`src/rtl/mem_stage.sv`:
```
// Memory-access stage: word loads/stores over a req/ack data-memory handshake,
// registered writeback latch, load-hazard publication and an access watchdog.
module mem_stage #(
  parameter int DBITS   = 32,
  parameter int TIMEOUT = 255
) (
  input  logic             clk,
  input  logic             reset,
  input  logic             in_valid,
  input  logic             in_is_load,
  input  logic             in_is_store,
  input  logic             in_wr_reg,
  input  logic [4:0]       in_reg_dest,
  input  logic [DBITS-1:0] in_result,
  input  logic [DBITS-1:0] in_mem_addr,
  input  logic [DBITS-1:0] in_pc,
  output logic             in_ready,
  output logic             dmem_req,
  output logic             dmem_we,
  output logic [DBITS-1:0] dmem_addr,
  output logic [DBITS-1:0] dmem_wdata,
  input  logic             dmem_ack,
  input  logic [DBITS-1:0] dmem_rdata,
  output logic             out_valid,
  output logic             out_wr_reg,
  output logic [4:0]       out_reg_dest,
  output logic [DBITS-1:0] out_wb_data,
  output logic [DBITS-1:0] out_pc,
  output logic             de_load_busy,
  output logic [4:0]       de_load_dest,
  output logic             err_misaligned,
  output logic             err_timeout
);

  localparam logic [0:0] IDLE = 1'b0;
  localparam logic [0:0] BUSY = 1'b1;
  localparam logic [7:0] CNT_LAST = 8'(TIMEOUT - 1);

  logic [0:0]       state_q, state_d;
  logic [7:0]       cnt_q, cnt_d;
  logic             hold_we_q, hold_we_d;
  logic             hold_wr_q, hold_wr_d;
  logic [4:0]       hold_dest_q, hold_dest_d;
  logic [DBITS-1:0] hold_addr_q, hold_addr_d;
  logic [DBITS-1:0] hold_data_q, hold_data_d;
  logic [DBITS-1:0] hold_pc_q, hold_pc_d;

  logic             out_valid_q, out_valid_d;
  logic             out_wr_q, out_wr_d;
  logic [4:0]       out_dest_q, out_dest_d;
  logic [DBITS-1:0] out_data_q, out_data_d;
  logic [DBITS-1:0] out_pc_q, out_pc_d;
  logic             err_mis_q, err_mis_d;
  logic             err_to_q, err_to_d;

  logic busy_s;
  assign busy_s = (state_q == BUSY);

  // Next-state, holding-register and writeback-latch decode.
  always_comb begin
    state_d     = state_q;
    cnt_d       = cnt_q;
    hold_we_d   = hold_we_q;
    hold_wr_d   = hold_wr_q;
    hold_dest_d = hold_dest_q;
    hold_addr_d = hold_addr_q;
    hold_data_d = hold_data_q;
    hold_pc_d   = hold_pc_q;
    out_valid_d = 1'b0;
    out_wr_d    = 1'b0;
    out_dest_d  = 5'd0;
    out_data_d  = {DBITS{1'b0}};
    out_pc_d    = {DBITS{1'b0}};
    err_mis_d   = 1'b0;
    err_to_d    = 1'b0;
    case (state_q)
      IDLE: begin
        if (!in_valid) begin
          state_d = IDLE;
        end else if (!(in_is_load || in_is_store)) begin
          out_valid_d = 1'b1;
          out_wr_d    = in_wr_reg && (in_reg_dest != 5'd0);
          out_dest_d  = in_reg_dest;
          out_data_d  = in_result;
          out_pc_d    = in_pc;
        end else if (in_mem_addr[1:0] != 2'b00) begin
          // Misaligned access retires immediately without touching memory.
          out_valid_d = 1'b1;
          out_dest_d  = in_reg_dest;
          out_data_d  = in_result;
          out_pc_d    = in_pc;
          err_mis_d   = 1'b1;
        end else begin
          state_d     = BUSY;
          cnt_d       = 8'd0;
          hold_we_d   = in_is_store;
          hold_wr_d   = in_wr_reg;
          hold_dest_d = in_reg_dest;
          hold_addr_d = in_mem_addr;
          hold_data_d = in_result;
          hold_pc_d   = in_pc;
        end
      end
      BUSY: begin
        if (dmem_ack) begin
          state_d     = IDLE;
          out_valid_d = 1'b1;
          out_dest_d  = hold_dest_q;
          out_pc_d    = hold_pc_q;
          if (hold_we_q) begin
            out_wr_d   = 1'b0;
            out_data_d = hold_data_q;
          end else begin
            out_wr_d   = hold_wr_q && (hold_dest_q != 5'd0);
            out_data_d = dmem_rdata;
          end
        end else if (cnt_q == CNT_LAST) begin
          state_d     = IDLE;
          out_valid_d = 1'b1;
          out_dest_d  = hold_dest_q;
          out_pc_d    = hold_pc_q;
          err_to_d    = 1'b1;
        end else begin
          cnt_d = cnt_q + 8'd1;
        end
      end
      default: begin
        state_d = IDLE;
      end
    endcase
  end

  // State, holding and writeback registers.
  always_ff @(posedge clk or posedge reset) begin
    if (reset) begin
      state_q     <= IDLE;
      cnt_q       <= 8'd0;
      hold_we_q   <= 1'b0;
      hold_wr_q   <= 1'b0;
      hold_dest_q <= 5'd0;
      hold_addr_q <= {DBITS{1'b0}};
      hold_data_q <= {DBITS{1'b0}};
      hold_pc_q   <= {DBITS{1'b0}};
      out_valid_q <= 1'b0;
      out_wr_q    <= 1'b0;
      out_dest_q  <= 5'd0;
      out_data_q  <= {DBITS{1'b0}};
      out_pc_q    <= {DBITS{1'b0}};
      err_mis_q   <= 1'b0;
      err_to_q    <= 1'b0;
    end else begin
      state_q     <= state_d;
      cnt_q       <= cnt_d;
      hold_we_q   <= hold_we_d;
      hold_wr_q   <= hold_wr_d;
      hold_dest_q <= hold_dest_d;
      hold_addr_q <= hold_addr_d;
      hold_data_q <= hold_data_d;
      hold_pc_q   <= hold_pc_d;
      out_valid_q <= out_valid_d;
      out_wr_q    <= out_wr_d;
      out_dest_q  <= out_dest_d;
      out_data_q  <= out_data_d;
      out_pc_q    <= out_pc_d;
      err_mis_q   <= err_mis_d;
      err_to_q    <= err_to_d;
    end
  end

  // Memory-side and hazard outputs derive only from registered state.
  assign in_ready       = ~busy_s;
  assign dmem_req       = busy_s;
  assign dmem_we        = busy_s & hold_we_q;
  assign dmem_addr      = busy_s ? {hold_addr_q[DBITS-1:2], 2'b00} : {DBITS{1'b0}};
  assign dmem_wdata     = busy_s ? hold_data_q : {DBITS{1'b0}};
  assign de_load_busy   = busy_s & ~hold_we_q;
  assign de_load_dest   = busy_s ? hold_dest_q : 5'd0;
  assign out_valid      = out_valid_q;
  assign out_wr_reg     = out_wr_q;
  assign out_reg_dest   = out_dest_q;
  assign out_wb_data    = out_data_q;
  assign out_pc         = out_pc_q;
  assign err_misaligned = err_mis_q;
  assign err_timeout    = err_to_q;

endmodule

```
`config.mk`:
```
export PLATFORM = asap7
export DESIGN_NAME = mem_stage
export DESIGN_NICKNAME = d
export VERILOG_FILES = /design/src/rtl/mem_stage.sv
export SDC_FILE = /design/constraint.sdc
export NUM_CORES = 1
export LEC_CHECK = 0
export BUFFER_PORTS_ARGS = -buffer_cell BUFx3_ASAP7_75t_R
export CORE_MARGIN = 1
export CORE_UTILIZATION = 50
export CORNER = BC
export CTS_CLUSTER_DIAMETER = 5
export DETAILED_ROUTE_END_ITERATION = 10
export PLACE_DENSITY = 0.78
export SYNTH_ARGS = -nofsm -noshare
export SYNTH_HDL_FRONTEND = slang
export SYNTH_SLANG_ARGS = --single-unit
```
`constraint.sdc`:
```
# times in ps, capacitances in fF
create_clock -name clk -period 540 [get_ports clk]
set_clock_uncertainty 20 [all_clocks]
set_input_delay 108 -clock clk [delete_from_list [all_inputs] [get_ports clk]]
set_output_delay 108 -clock clk [all_outputs]
set_load 1 [all_outputs]
```
`asap7_excerpts/config.mk`:
```
# Some lines of asap7/config.mk
# The design's config.mk overrides what is set with ?=.
export DONT_USE_CELLS          = *x1p*_ASAP7* *xp*_ASAP7*
export DONT_USE_CELLS          += SDF* ICG*
export MIN_ROUTING_LAYER       ?= M2
export MIN_CLK_ROUTING_LAYER   ?= M4
export MAX_ROUTING_LAYER       ?= M7
```
`asap7_excerpts/tech.lef`:
```
# Some lines of asap7/lef/asap7_tech_1x_201209.lef
LAYER M1
  TYPE ROUTING ;
  DIRECTION VERTICAL ;
  PITCH 0.036 ;
  WIDTH 0.018 ;
END M1
LAYER M2
  TYPE ROUTING ;
  DIRECTION HORIZONTAL ;
  WIDTH 0.018 ;
  PITCH 0.045 0.036 ;
END M2
LAYER M3
  TYPE ROUTING ;
  DIRECTION VERTICAL ;
  PITCH 0.036 ;
  WIDTH 0.018 ;
END M3
LAYER M4
  TYPE ROUTING ;
  DIRECTION HORIZONTAL ;
  PITCH 0.048 ;
  WIDTH 0.024 ;
END M4
LAYER M5
  TYPE ROUTING ;
  DIRECTION VERTICAL ;
  PITCH 0.048 ;
  WIDTH 0.024 ;
END M5
LAYER M6
  TYPE ROUTING ;
  DIRECTION HORIZONTAL ;
  PITCH 0.064 ;
  WIDTH 0.032 ;
END M6
LAYER M7
  TYPE ROUTING ;
  DIRECTION VERTICAL ;
  PITCH 0.064 ;
  WIDTH 0.032 ;
  TYPE ROUTING ;
  DIRECTION VERTICAL ;
END M7
# Some lines of asap7/lef/asap7sc7p5t_28_R_1x_220121a.lef
SITE asap7sc7p5t
  CLASS CORE ;
  SIZE 0.054 BY 0.270 ;
END asap7sc7p5t
```
`asap7_excerpts/setRC.tcl`:
```
# Some lines of asap7/setRC.tcl
# Resistance in kohm and capacitance in fF, per um of wire. Final timing uses extracted values instead.
set_layer_rc -layer M2 -resistance 4.62311E-02 -capacitance 1.84542E-01
set_layer_rc -layer M3 -resistance 3.63251E-02 -capacitance 1.53955E-01
set_layer_rc -layer M4 -resistance 2.03083E-02 -capacitance 1.89434E-01
set_layer_rc -layer M5 -resistance 1.93005E-02 -capacitance 1.71593E-01
set_layer_rc -layer M6 -resistance 1.18619E-02 -capacitance 1.76146E-01
set_layer_rc -layer M7 -resistance 1.25311E-02 -capacitance 1.47030E-01
set_wire_rc -signal -resistance 3.23151E-02 -capacitance 1.73323E-01
set_wire_rc -clock -resistance 5.13971E-02 -capacitance 1.44549E-01
```
`asap7_excerpts/cells.lib`:
```
/* Parts of the Liberty data used for synthesis and timing (excerpt, values as in the source). It
   holds, for a selection of cell families, the type with the most instances after synthesis (run
   1). Some cells of the worst setup path after synthesis (run 1) are included. Some of that path's
   arcs have their delay table, in full. Units and nominal conditions, the same in each file, are
   given once. Everything else is left out. */
/* asap7/lib/NLDM/asap7sc7p5t_INVBUF_RVT_FF_nldm_220122.lib.gz */
library (asap7sc7p5t_INVBUF_RVT_FF_nldm_211120) {
  delay_model : table_lookup;
  capacitive_load_unit (1,ff);
  leakage_power_unit : "1pW";
  time_unit : "1ps";
  voltage_unit : "1V";
  nom_temperature : 0;
  nom_voltage : 0.77;
  operating_conditions (PVT_0P77V_0C) {
    process : 1;
    temperature : 0;
    voltage : 0.77;
  }
  lu_table_template (delay_template_7x7_x1) {
    variable_1 : input_net_transition;
    variable_2 : total_output_net_capacitance;
  }
  cell (BUFx2_ASAP7_75t_R) {
    area : 0.0729;
    pin (Y) {
      direction : output;
      function : "A";
      max_capacitance : 92.16;
      timing () {
        related_pin : "A";
        timing_sense : positive_unate;
        timing_type : combinational;
        cell_rise (delay_template_7x7_x1) {
          index_1 ("5, 10, 20, 40, 80, 160, 320");
          index_2 ("1.44, 2.88, 5.76, 11.52, 23.04, 46.08, 92.16");
          values ( \
            "12.833, 15.1458, 19.2469, 27.0069, 42.2618, 72.6543, 133.354", \
            "14.375, 16.6819, 20.7855, 28.5441, 43.7948, 74.1835, 134.892", \
            "17.1077, 19.4002, 23.4934, 31.2509, 46.5124, 76.8973, 137.61", \
            "20.8177, 23.184, 27.2907, 35.1222, 50.3904, 80.7705, 141.482", \
            "25.6039, 28.1015, 32.3042, 40.0777, 55.4388, 85.8452, 146.558", \
            "31.6728, 34.398, 38.8072, 46.5747, 61.8341, 92.0182, 152.527", \
            "38.4882, 41.6179, 46.4592, 54.3858, 69.8277, 100.137, 160.306" \
          );
        }
      }
    }
    pin (A) {
      direction : input;
      capacitance : 0.577042;
      rise_capacitance : 0.577042;
      fall_capacitance : 0.576706;
    }
  }
  cell (INVx1_ASAP7_75t_R) {
    area : 0.04374;
    leakage_power () {
      value : 32.6162;
    }
    pin (Y) {
      direction : output;
      function : "!A";
      max_capacitance : 46.08;
    }
    pin (A) {
      direction : input;
      capacitance : 0.683716;
      rise_capacitance : 0.683678;
      fall_capacitance : 0.683716;
    }
  }
}
/* asap7/lib/NLDM/asap7sc7p5t_OA_RVT_FF_nldm_211120.lib.gz */
library (asap7sc7p5t_OA_RVT_FF_nldm_211120) {
  cell (OA21x2_ASAP7_75t_R) {
    area : 0.10206;
    leakage_power () {
      value : 118.393;
    }
    pin (Y) {
      direction : output;
      function : "(A1 * B) + (A2 * B)";
      max_capacitance : 92.16;
    }
    pin (A1) {
      direction : input;
      capacitance : 0.618357;
      rise_capacitance : 0.61012;
      fall_capacitance : 0.618357;
    }
    pin (A2) {
      direction : input;
      capacitance : 0.64849;
      rise_capacitance : 0.64849;
      fall_capacitance : 0.648421;
    }
    pin (B) {
      direction : input;
      capacitance : 0.636321;
      rise_capacitance : 0.636321;
      fall_capacitance : 0.629252;
    }
  }
}
/* asap7/lib/NLDM/asap7sc7p5t_SIMPLE_RVT_FF_nldm_211120.lib.gz */
library (asap7sc7p5t_SIMPLE_RVT_FF_nldm_250407) {
  cell (NAND2x1_ASAP7_75t_R) {
    area : 0.08748;
    cell_leakage_power : 73.0228;
    leakage_power () {
      value : 73.0228;
    }
    pin (Y) {
      direction : output;
      function : "(!A) + (!B)";
      max_capacitance : 46.08;
    }
    pin (A) {
      direction : input;
      capacitance : 1.07898;
      rise_capacitance : 1.07898;
      fall_capacitance : 1.04531;
    }
    pin (B) {
      direction : input;
      capacitance : 1.08055;
      rise_capacitance : 1.07894;
      fall_capacitance : 1.08055;
    }
  }
  cell (NOR2x1_ASAP7_75t_R) {
    area : 0.08748;
    cell_leakage_power : 45.8729;
    leakage_power () {
      value : 45.8729;
    }
    pin (Y) {
      direction : output;
      function : "(!A * !B)";
      max_capacitance : 46.08;
    }
    pin (A) {
      direction : input;
      capacitance : 1.08944;
      rise_capacitance : 1.05275;
      fall_capacitance : 1.08944;
    }
    pin (B) {
      direction : input;
      capacitance : 1.10419;
      rise_capacitance : 1.10419;
      fall_capacitance : 1.10223;
    }
  }
}
/* asap7/lib/NLDM/asap7sc7p5t_SEQ_RVT_FF_nldm_220123.lib */
library (asap7sc7p5t_SEQ_RVT_FF_nldm_220123) {
  lu_table_template (delay_template_7x7) {
    variable_1 : input_net_transition;
    variable_2 : total_output_net_capacitance;
  }
  cell (DFFASRHQNx1_ASAP7_75t_R) {
    area : 0.37908;
    leakage_power () {
      value : 190.671;
    }
    pin (QN) {
      direction : output;
      function : "IQN";
      max_capacitance : 46.08;
      timing () {
        related_pin : "CLK";
        timing_sense : non_unate;
        timing_type : rising_edge;
        cell_rise (delay_template_7x7) {
          index_1 ("5, 10, 20, 40, 80, 160, 320");
          index_2 ("0.72, 1.44, 2.88, 5.76, 11.52, 23.04, 46.08");
          values ( \
            "36.9439, 40.4758, 46.3054, 55.9834, 72.4464, 103.23, 163.707", \
            "38.459, 42.001, 47.8334, 57.5094, 74.0094, 104.727, 165.441", \
            "41.1668, 44.7092, 50.5411, 60.2201, 76.7139, 107.432, 168.159", \
            "45.1073, 48.6359, 54.4694, 64.1477, 80.6348, 111.372, 172.001", \
            "50.24, 53.786, 59.6159, 69.2883, 85.7843, 116.456, 177.253", \
            "56.9003, 60.432, 66.263, 75.9417, 92.3965, 123.158, 183.723", \
            "64.9872, 68.507, 74.3301, 83.9773, 100.474, 131.281, 191.669" \
          );
        }
      }
    }
    pin (CLK) {
      direction : input;
      capacitance : 0.503152;
      rise_capacitance : 0.503152;
      fall_capacitance : 0.502958;
    }
    pin (D) {
      direction : input;
      capacitance : 0.623429;
      rise_capacitance : 0.623429;
      fall_capacitance : 0.620511;
    }
    pin (RESETN) {
      direction : input;
      capacitance : 0.802909;
      rise_capacitance : 0.802909;
      fall_capacitance : 0.800303;
    }
    pin (SETN) {
      direction : input;
      capacitance : 1.16446;
      rise_capacitance : 1.16211;
      fall_capacitance : 1.16446;
    }
    ff (IQN,IQNN) {
      clear : "!SETN";
      clocked_on : "CLK";
      next_state : "!D";
      preset : "!RESETN";
    }
  }
}
```
# The excerpt's cells in the synthesized netlist (run 1)
# synth_cells_by_type
lib_cell	count	area_um2
DFFASRHQNx1	183	69.372
INVx1	122	5.336
NOR2x1	103	9.010
OA21x2	101	10.308
NAND2x1	65	5.686
BUFx2	53	3.864
other types (19)	185	19.479
total	812	123.055

# Slew, load and delay along the worst setup path after synthesis (run 1)
# OpenSTA, ideal clock, no wires.
# synth_launch
path_type	register to output
launch_clock_arrival_ps	0.0
# synth_arcs
lib_cell	arc	edges	input_slew_ps	output_load_fF	cell_delay_ps
DFFASRHQNx1	CLK to QN	rise to rise	0.0	3.33	46.3
BUFx2	A to Y	rise to rise	30.0	6.85	26.9
BUFx2	A to Y	rise to rise	23.6	9.66	29.4
BUFx2	A to Y	rise to rise	31.6	10.53	32.1
NOR2x1	A to Y	rise to fall	34.3	1.00	14.1
# synth_path_end
t_arrival_ps	148.8
required_time_ps	412.0
path_slack_ps	263.2

==> results.yml, run 1 <==
setup_path:
  arrival_ps: 433
  crit_buf_inv: 3
  path_class: "in2reg"
  end_kind: "flop"
  max_stage_delay_ps: 49
  crit_path_start_kind: "input pin"
  crit_family: "buffers and inverters"
  r2r_slack_ps: 162
  crit_chain: "BUFx3, OR2x2, OR4x2, BUFx3, BUFx6f, OR2x2, OA21x2"
  required_ps: 573
  critPathMaxFanout: 104
  cp_slowest_cell: "BUFx3"
clock_tree:
  clockBufferDepth: 2
  htree_levels: 4
  clock_latency_ps: 63
  postCtsSetupBuffers: 0
  clock_sinks: 183
  clk_pin_slew_ps: 15
  cts_root_buf: "BUFx4"
  cts-resized-gates: 0
  cts_tree: "done"
  cts_hold_buf: 0
  cts_buffers: 17
sta:
  hold_viol_final: 0
  rsz0062_at_grt: "no"
  worstMarginPinSlew_ps: 269
  report.final.slew_viol_count: 0
  slew_headroom: 0.158
  fin_crit_sh: 0.742
  tns_ps: 0
  min_period_ps: 401
  setup_viol: 0
  max_freq_ghz: 2.49
synth:
  synth_seq_cells: 183
  synth_xor_xnor_area_share: 0
  synth_cells: 812
  synth.distinct_cells: 25
  synth_compound_area_frac: 0.186
  synth_comb_area_leader: "compound AO/OA/AOI/OAI gates"
  syn_avg_cell_area_sq_um: 0.152
  synth_seq_area_share: 0.564
  synth-simple-area-share: 0.168
  yosys_warnings: 1
  synth_adder_area_share: 0
  syn_area_sq_um: 123
power:
  p_leak_nw: 78.9
  peakVddDrop_mv: 3.09
  p_per_area_mw_per_mm2: 8460
finish:
  ff_latch_area_sq_um: 69.4
  num-nets-final: 1388
  drive_above_1_share: 0.391
  stdcell_count: 1374
  final_common_cell: "BUFx3"
  final_cell_mix: "BUFx3 (289), DFFASRHQNx1 (183), TIEHIx1 (183)"
  multiInputGateArea_sq_um: 43.6
  syn_to_final_growth_pct: 31.7
  num_antenna_cells: 0
  fill_cells: 1277
detailed_routing:
  drc: 0
  routedWlPerCell_um: 2.05
  wl_m2_um: 914
  wl_um: 2820
  antenna_left: 0
  drt_first_pass_iters: 4
  vias: 8971
  vias_per_cell: 6.53
  drt_iter0_drc: 233
  m3WireLength_um: 1370
  wl_m4_um: 317
floorplanning:
  start_util: 0.511
  die_area_sq_um: 313
  core_area_sq_um: 241
  die_x_um: 17.7
  ios: 286
  die_y_um: 17.7
  rows: 57
placed_design:
  place_hpwl_um: 2000
  io_buffers: 283
  numPlacedInstances: 1342
  gp_routability_congestion: 0.563
run_status:
  status: "finished clean"
global_routing:
  grt_max_degree: 105
  grt_pass1_wl_um: 4370
  grt_pass1_vias: 8331
  grt_usage: 0.108
  overflow: 0
flow_run:
  maxCapViolCount: 0
hold_path:
  hp-class: "reg2reg"
==> Yosys cell counts <==
master	number	area, sq um
OA21x2	101	10.3
BUFx3	4	0.350
BUFx6f	3	0.437
OR2x2	43	3.76
AO21x1	36	3.15
AND5x1	2	0.233
AOI21x1	1	0.117
OR3x1	3	0.262
BUFx2	53	3.86
AND3x1	9	0.787
TIEHIx1	1	0.0437
NOR2x1	103	9.01
AO22x1	17	2.23
NAND2x1	65	5.69
OR5x1	3	0.350
OAI21x1	3	0.350
DFFASRHQNx1	183	69.4
TIELOx1	1	0.0437
OR4x1	3	0.306
AND2x2	1	0.0875
AO32x1	32	3.73
INVx1	122	5.34
AO22x2	20	2.92
AND4x1	2	0.204
OA211x2	1	0.117
==> kinds of logic after synthesis <==
family                 Yosys count
buffers and inverters          182
AO/OA/AOI/OAI                  211
AND/OR/NAND/NOR                234
other                            2
flip-flops                     183
==> report_power, final <==
part,internal [mW],switching (mW),total (mW)
Combinational,0.198,0.151,0.348
Sequential,0.515,0.0608,0.576
Clock,0.245,0.202,0.447
==> stage by stage <==
stage / total power, mW / hold slack [ps] / area, sq um / worst slack [ps] / util
after floorplan: 0.824 / 25.1 / 131 / 66.8 / -
after global placement: 0.925 / 25.6 / 155 / 145 / 0.645
after detailed placement: 0.930 / 26.1 / 156 / 143 / 0.646
after CTS: 1.37 / 24.6 / 162 / 184 / 0.671
after global routing: 1.41 / 25.2 / 162 / 142 / 0.673
final: 1.37 / 23.6 / 162 / 139 / 0.673
==> final cells by class <==
cell class,count,area share
Sequential cell,183,0.428
Inverter,122,0.0331
Tie cell,185,0.0499
Timing Repair Buffer,294,0.162
Clock inverter,9,0.00944
Clock buffer,22,0.0276
Tap cell,114,0.0205
Multi-Input combinational cell,445,0.269
==> worst paths after layout <==
| kind | start | end | cells past startpoint |
|---|---|---|---|
| setup / recovery | in_mem_addr[0] | hold_pc_q[10] | 7 |
| setup reg to reg | dmem_req | hold_pc_q[10] | 6 |
| min in group asynchronous | reset | out_pc[5] | 2 |
| max in group asynchronous | reset | hold_data_q[9] | 4 |
| hold reg to reg | hold_pc_q[5] | out_pc[5] | 2 |
| hold / removal | hold_pc_q[5] | out_pc[5] | 2 |
==> worst register-to-register path, stage by stage, from the launching register on <==
cell and delay [ps]:
DFFASRHQNx1 46, INVx1 12, OR4x2 30, BUFx3 50, BUFx6f 70, OR2x2 130
OA21x2 14
==> routing by layer <==
layer,GRT usage,share of wire,vias up
M6,0,0,0
M2,0.229,0.32,4718
M7,0,0,-
M1,-,-,3299
M4,0.0372,0.11,212
M3,0.211,0.49,738
M5,0.0570,0.075,4
(Power assumes the default switching activity.)
==> run 2, diff against run 1 <==
--- a/config.mk
+++ b/config.mk
@@ -7,7 +7,7 @@
 export LEC_CHECK = 0
 export BUFFER_PORTS_ARGS = -buffer_cell BUFx3_ASAP7_75t_R
 export CORE_MARGIN = 1
-export CORE_UTILIZATION = 50
+export CORE_UTILIZATION = 48
 export CORNER = BC
 export CTS_CLUSTER_DIAMETER = 5
 export DETAILED_ROUTE_END_ITERATION = 10
==> constraint.sdc (replaced) <==
# times in ps, capacitances in fF
create_clock -name clk -period 340 [get_ports clk]
set_clock_uncertainty 20 [all_clocks]
set_input_delay 68 -clock clk [delete_from_list [all_inputs] [get_ports clk]]
set_output_delay 68 -clock clk [all_outputs]
set_load 1 [all_outputs]
==> results.yml, run 2 (synthesis gave the netlist of run 1 again) <==
global_routing:
  grt_usage: 0.109
  grt_pass1_vias: 9025
  overflow: 0
  grt_max_degree: 63
  grt_pass1_wl_um: 4560
sta:
  min_period_ps: 309
  slew_headroom: 0.570
  setup_slack_ps: 30.7
  fin_crit_sh: 0.910
  tns_ps: 0
  setup_viol: 0
  rsz0062_at_grt: "no"
  hold_viol_final: 0
  report.final.slew_viol_count: 0
  max_freq_ghz: 3.23
  worstMarginPinSlew_ps: 138
placed_design:
  pre_cts_ws_ps: 65.5
  io_buffers: 283
  gp_routability_congestion: 0.556
  place_hpwl_um: 2030
detailed_routing:
  drc: 0
  wl_m2_um: 965
  drt_iter0_drc: 215
  vias: 9461
  drt_first_pass_iters: 4
  m3WireLength_um: 1470
  routedWlPerCell_um: 1.96
  wl_m4_um: 302
  wl_um: 2920
  antenna_left: 0
  vias_per_cell: 6.36
clock_tree:
  htree_levels: 4
  cts_root_buf: "BUFx4"
  cts-resized-gates: 0
  clockBufferDepth: 2
  cts_buffers: 17
  cts_tree: "done"
  clock_sinks: 183
  clock_latency_ps: 64
  clk_pin_slew_ps: 15
  postCtsSetupBuffers: 0
  cts_hold_buf: 101
finish:
  num_antenna_cells: 0
  fill_cells: 1328
  post-route-util: 0.669
  syn_to_final_growth_pct: 38.3
  final_cell_mix: "BUFx3 (297), DFFASRHQNx1 (183), TIEHIx1 (183)"
  drive_above_1_share: 0.440
  final_common_cell: "BUFx3"
  num-nets-final: 1496
setup_path:
  end_kind: "output pin"
  arrival_ps: 221
  path_class: "reg2out"
  required_ps: 252
  crit_path_start_kind: "flop"
  critPathMaxFanout: 46
flow_run:
  maxCapViolCount: 0
power:
  p_per_area_mw_per_mm2: 12800
  peakVddDrop_mv: 4.98
  power_mw: 2.18
  p_leak_nw: 83.2
floorplanning:
  rows: 59
  ios: 286
  start_util: 0.483
  die_x_um: 18.0
  die_y_um: 18.0
  core_area_sq_um: 255
  die_area_sq_um: 324
hold_path:
  hp-class: "in2reg"
run_status:
  status: "finished clean"
[run 2: worst paths after layout]
path | from | slack, ps | endpoint | depth (start not counted)
min in group asynchronous | reset | 7 | out_pc[3] | 3
setup / recovery | dmem_req | 31 | dmem_addr[21] | 4
hold / removal | in_result[16] | 7 | out_wb_data[16] | 3
setup reg to reg | cnt_q[3] | 80 | out_pc[4] | 5
hold reg to reg | hold_pc_q[26] | 22 | out_pc[26] | 2
max in group asynchronous | reset | 194 | hold_data_q[19] | 4
[run 2: through the flow]
stage / cells / hold slack [ps] / cell area (sq um)
after floorplan: 995 / 25.1 / 131
after global placement: 1353 / 25.6 / 156
after detailed placement: 1353 / 26.0 / 156
after CTS: 1486 / 0.667 / 170
after global routing: 1487 / 4.00 / 170
final: 1487 / 7.25 / 170
[run 2: final cells by class]
cell class	count	area, sq um	share of cell area
flip-flops and latches	183	69.4	0.408
multi-input cells	445	43.6	0.256
repair buffers	402	33.9	0.199
tie cells	185	8.09	0.0475
inverters	122	5.38	0.0316
clock buffers	19	3.78	0.0222
well taps	118	3.44	0.0202
clock inverters	13	2.70	0.0158
[run 2: routing by layer]
metal	share of wire	global-route usage
M6	0	0
M3	0.51	0.224
M2	0.33	0.238
M5	0.060	0.0399
M4	0.10	0.0347
M7	0	0
[run 2: report_power, final]
part	switching (mW)	internal, mW
logic	0.252	0.326
registers	0.0923	0.818
clock network	0.349	0.345
[run 2: critical path: stages, from the launching register on]
cell and delay, ps:
DFFASRHQNx1 48, BUFx6f 33, BUFx3 37, NOR2x1 16, BUFx3 16
==> run 3, diff against run 2 <==
--- a/config.mk
+++ b/config.mk
@@ -7,11 +7,12 @@
 export LEC_CHECK = 0
 export BUFFER_PORTS_ARGS = -buffer_cell BUFx3_ASAP7_75t_R
 export CORE_MARGIN = 1
-export CORE_UTILIZATION = 48
+export CORE_UTILIZATION = 40
 export CORNER = BC
 export CTS_CLUSTER_DIAMETER = 5
 export DETAILED_ROUTE_END_ITERATION = 10
-export PLACE_DENSITY = 0.78
+export PLACE_DENSITY_LB_ADDON = 0.2
 export SYNTH_ARGS = -nofsm -noshare
 export SYNTH_HDL_FRONTEND = slang
 export SYNTH_SLANG_ARGS = --single-unit
+export TNS_END_PERCENT = 30
==> results.yml, run 3 (synthesis gave the netlist of run 1 again) <==
floorplanning:
  core_area_sq_um: 302
  die_area_sq_um: 382
  rows: 64
  ios: 286
  die_x_um: 19.5
  die_y_um: 19.5
  start_util: 0.407
power:
  peakVddDrop_mv: 3.74
  p_per_area_mw_per_mm2: 12700
  internal-power_mw: 1.48
  clockPowerShare: 0.309
  p_sw_frac: 0.312
  p_switching_mw: 0.672
  p_leak_nw: 83.0
  power_frac_comb: 0.269
  seqPwrFrac: 0.422
sta:
  worstMarginPinSlew_ps: 150
  max_freq_ghz: 3.22
  slew_headroom: 0.532
  hold_viol_final: 0
  min_period_ps: 311
  rsz0062_at_grt: "no"
  report.final.slew_viol_count: 0
  fin_crit_sh: 0.915
  hold_ws_ps: 5.27
  setup_viol: 0
  tns_ps: 0
  setup_slack_ps: 29.0
finish:
  syn_to_final_growth_pct: 38.1
  fill_cells: 1615
  num-nets-final: 1496
  final_common_cell: "BUFx3"
  num_antenna_cells: 0
  ff_latch_area_sq_um: 69.4
  final_cell_mix: "BUFx3 (295), DFFASRHQNx1 (183), TIEHIx1 (183)"
  multiInputGateArea_sq_um: 43.6
  drive_above_1_share: 0.439
hold_path:
  hp-class: "in2async"
detailed_routing:
  wl_um: 3010
  vias_per_cell: 6.38
  drt_first_pass_iters: 4
  vias: 9548
  drc: 0
  drt_iter0_drc: 280
  routedWlPerCell_um: 2.01
  antenna_left: 0
setup_path:
  crit_path_start_kind: "flop"
  reg2reg_depth: 5
  path_class: "reg2out"
  required_ps: 252
  critPathMaxFanout: 53
  arrival_ps: 223
  cp_slowest_cell: "DFFASRHQNx1"
  end_kind: "output pin"
  r2r_end: "out_pc[4]"
  max_stage_delay_ps: 56
  crit_chain: "BUFx6f, NOR2x1, BUFx3"
  crit-reg2reg-launch: "cnt_q[3]"
  r2r_slack_ps: 81
placed_design:
  place_hpwl_um: 2090
  gp_routability_congestion: 0.565
  io_buffers: 283
  pre_cts_ws_ps: 77.5
clock_tree:
  cts_tree: "done"
  clock_sinks: 183
  clk_pin_slew_ps: 15
  htree_levels: 4
  postCtsSetupBuffers: 0
  clock_latency_ps: 63
  cts_buffers: 17
  cts_root_buf: "BUFx4"
  clockBufferDepth: 2
flow_run:
  maxCapViolCount: 0
global_routing:
  grt_max_degree: 61
  grt_usage: 0.0953
  grt_pass1_wl_um: 4670
  overflow: 0
  grt_pass1_vias: 8757
run_status:
  status: "finished clean"
==> run 3: final cells by class <==
type	instances	share of cell area
tie cells	185	0.0476
repair buffers	402	0.200
clock buffers	20	0.0227
clock inverters	11	0.0112
flip-flops and latches	183	0.408
well taps	128	0.0220
inverters	122	0.0317
multi-input cells	445	0.257
==> run 3: metrics by stage <==
| step | instances | power (mW) | util | cell area, sq um |
|---|---|---|---|---|
| floorplan | 995 | 1.30 | - | 131 |
| global placement | 1363 | 1.47 | 0.518 | 157 |
| detailed placement | 1363 | 1.48 | 0.518 | 157 |
| CTS | 1496 | 2.16 | 0.562 | 170 |
| global route | 1496 | 2.22 | 0.562 | 170 |
| finish | 1496 | 2.15 | 0.562 | 170 |
==> run 3: layer usage <==
metal	vias up	routed length (um)	track usage
M7	-	0	0
M6	0	0	0
M5	0	146	0.0322
M4	172	350	0.0423
M3	648	1410	0.182
M2	5213	1110	0.215
M1	3515	-	-
==> run 3: power by group through the flow <==
| stage | clock (mW) | sequential [mW] | combinational, mW |
|---|---|---|---|
| 4_1_cts | 0.673 | 0.910 | 0.581 |
| 6_report | 0.666 | 0.909 | 0.580 |
| 3_3_place_gp | 0 | 0.924 | 0.548 |
| 3_5_place_dp | 0 | 0.923 | 0.552 |
| 2_1_floorplan | 0 | 0.916 | 0.387 |
| 5_1_grt | 0.697 | 0.915 | 0.608 |
==> run 3: how the worst max path moves through the flow <==
| stage | startpoint | end | slack [ps] | cells after the start |
|---|---|---|---|---|
| after floorplan | reset | cnt_q[0] | 84 | 1 |
| after global placement | in_mem_addr[0] | hold_addr_q[10] | 79 | 6 |
| after detailed placement | in_mem_addr[0] | hold_addr_q[15] | 78 | 6 |
| after CTS | dmem_req | dmem_wdata[22] | 30 | 3 |
| after global routing | dmem_req | dmem_wdata[24] | 16 | 3 |
| final | dmem_req | dmem_wdata[24] | 29 | 3 |
==> run 3: repair_timing <==
item / CTS / global route
gates resized for setup: 0 / 0
hold buffers: 102 / 0
endpoints found under the hold margin: 137 / 0
==> run 3: critical path, delay by kind of cell (launching register included) <==
family | cells | cell delay [ps]
flip-flops | 1 | 56
buffers and inverters | 2 | 52
AND/OR/NAND/NOR | 1 | 22
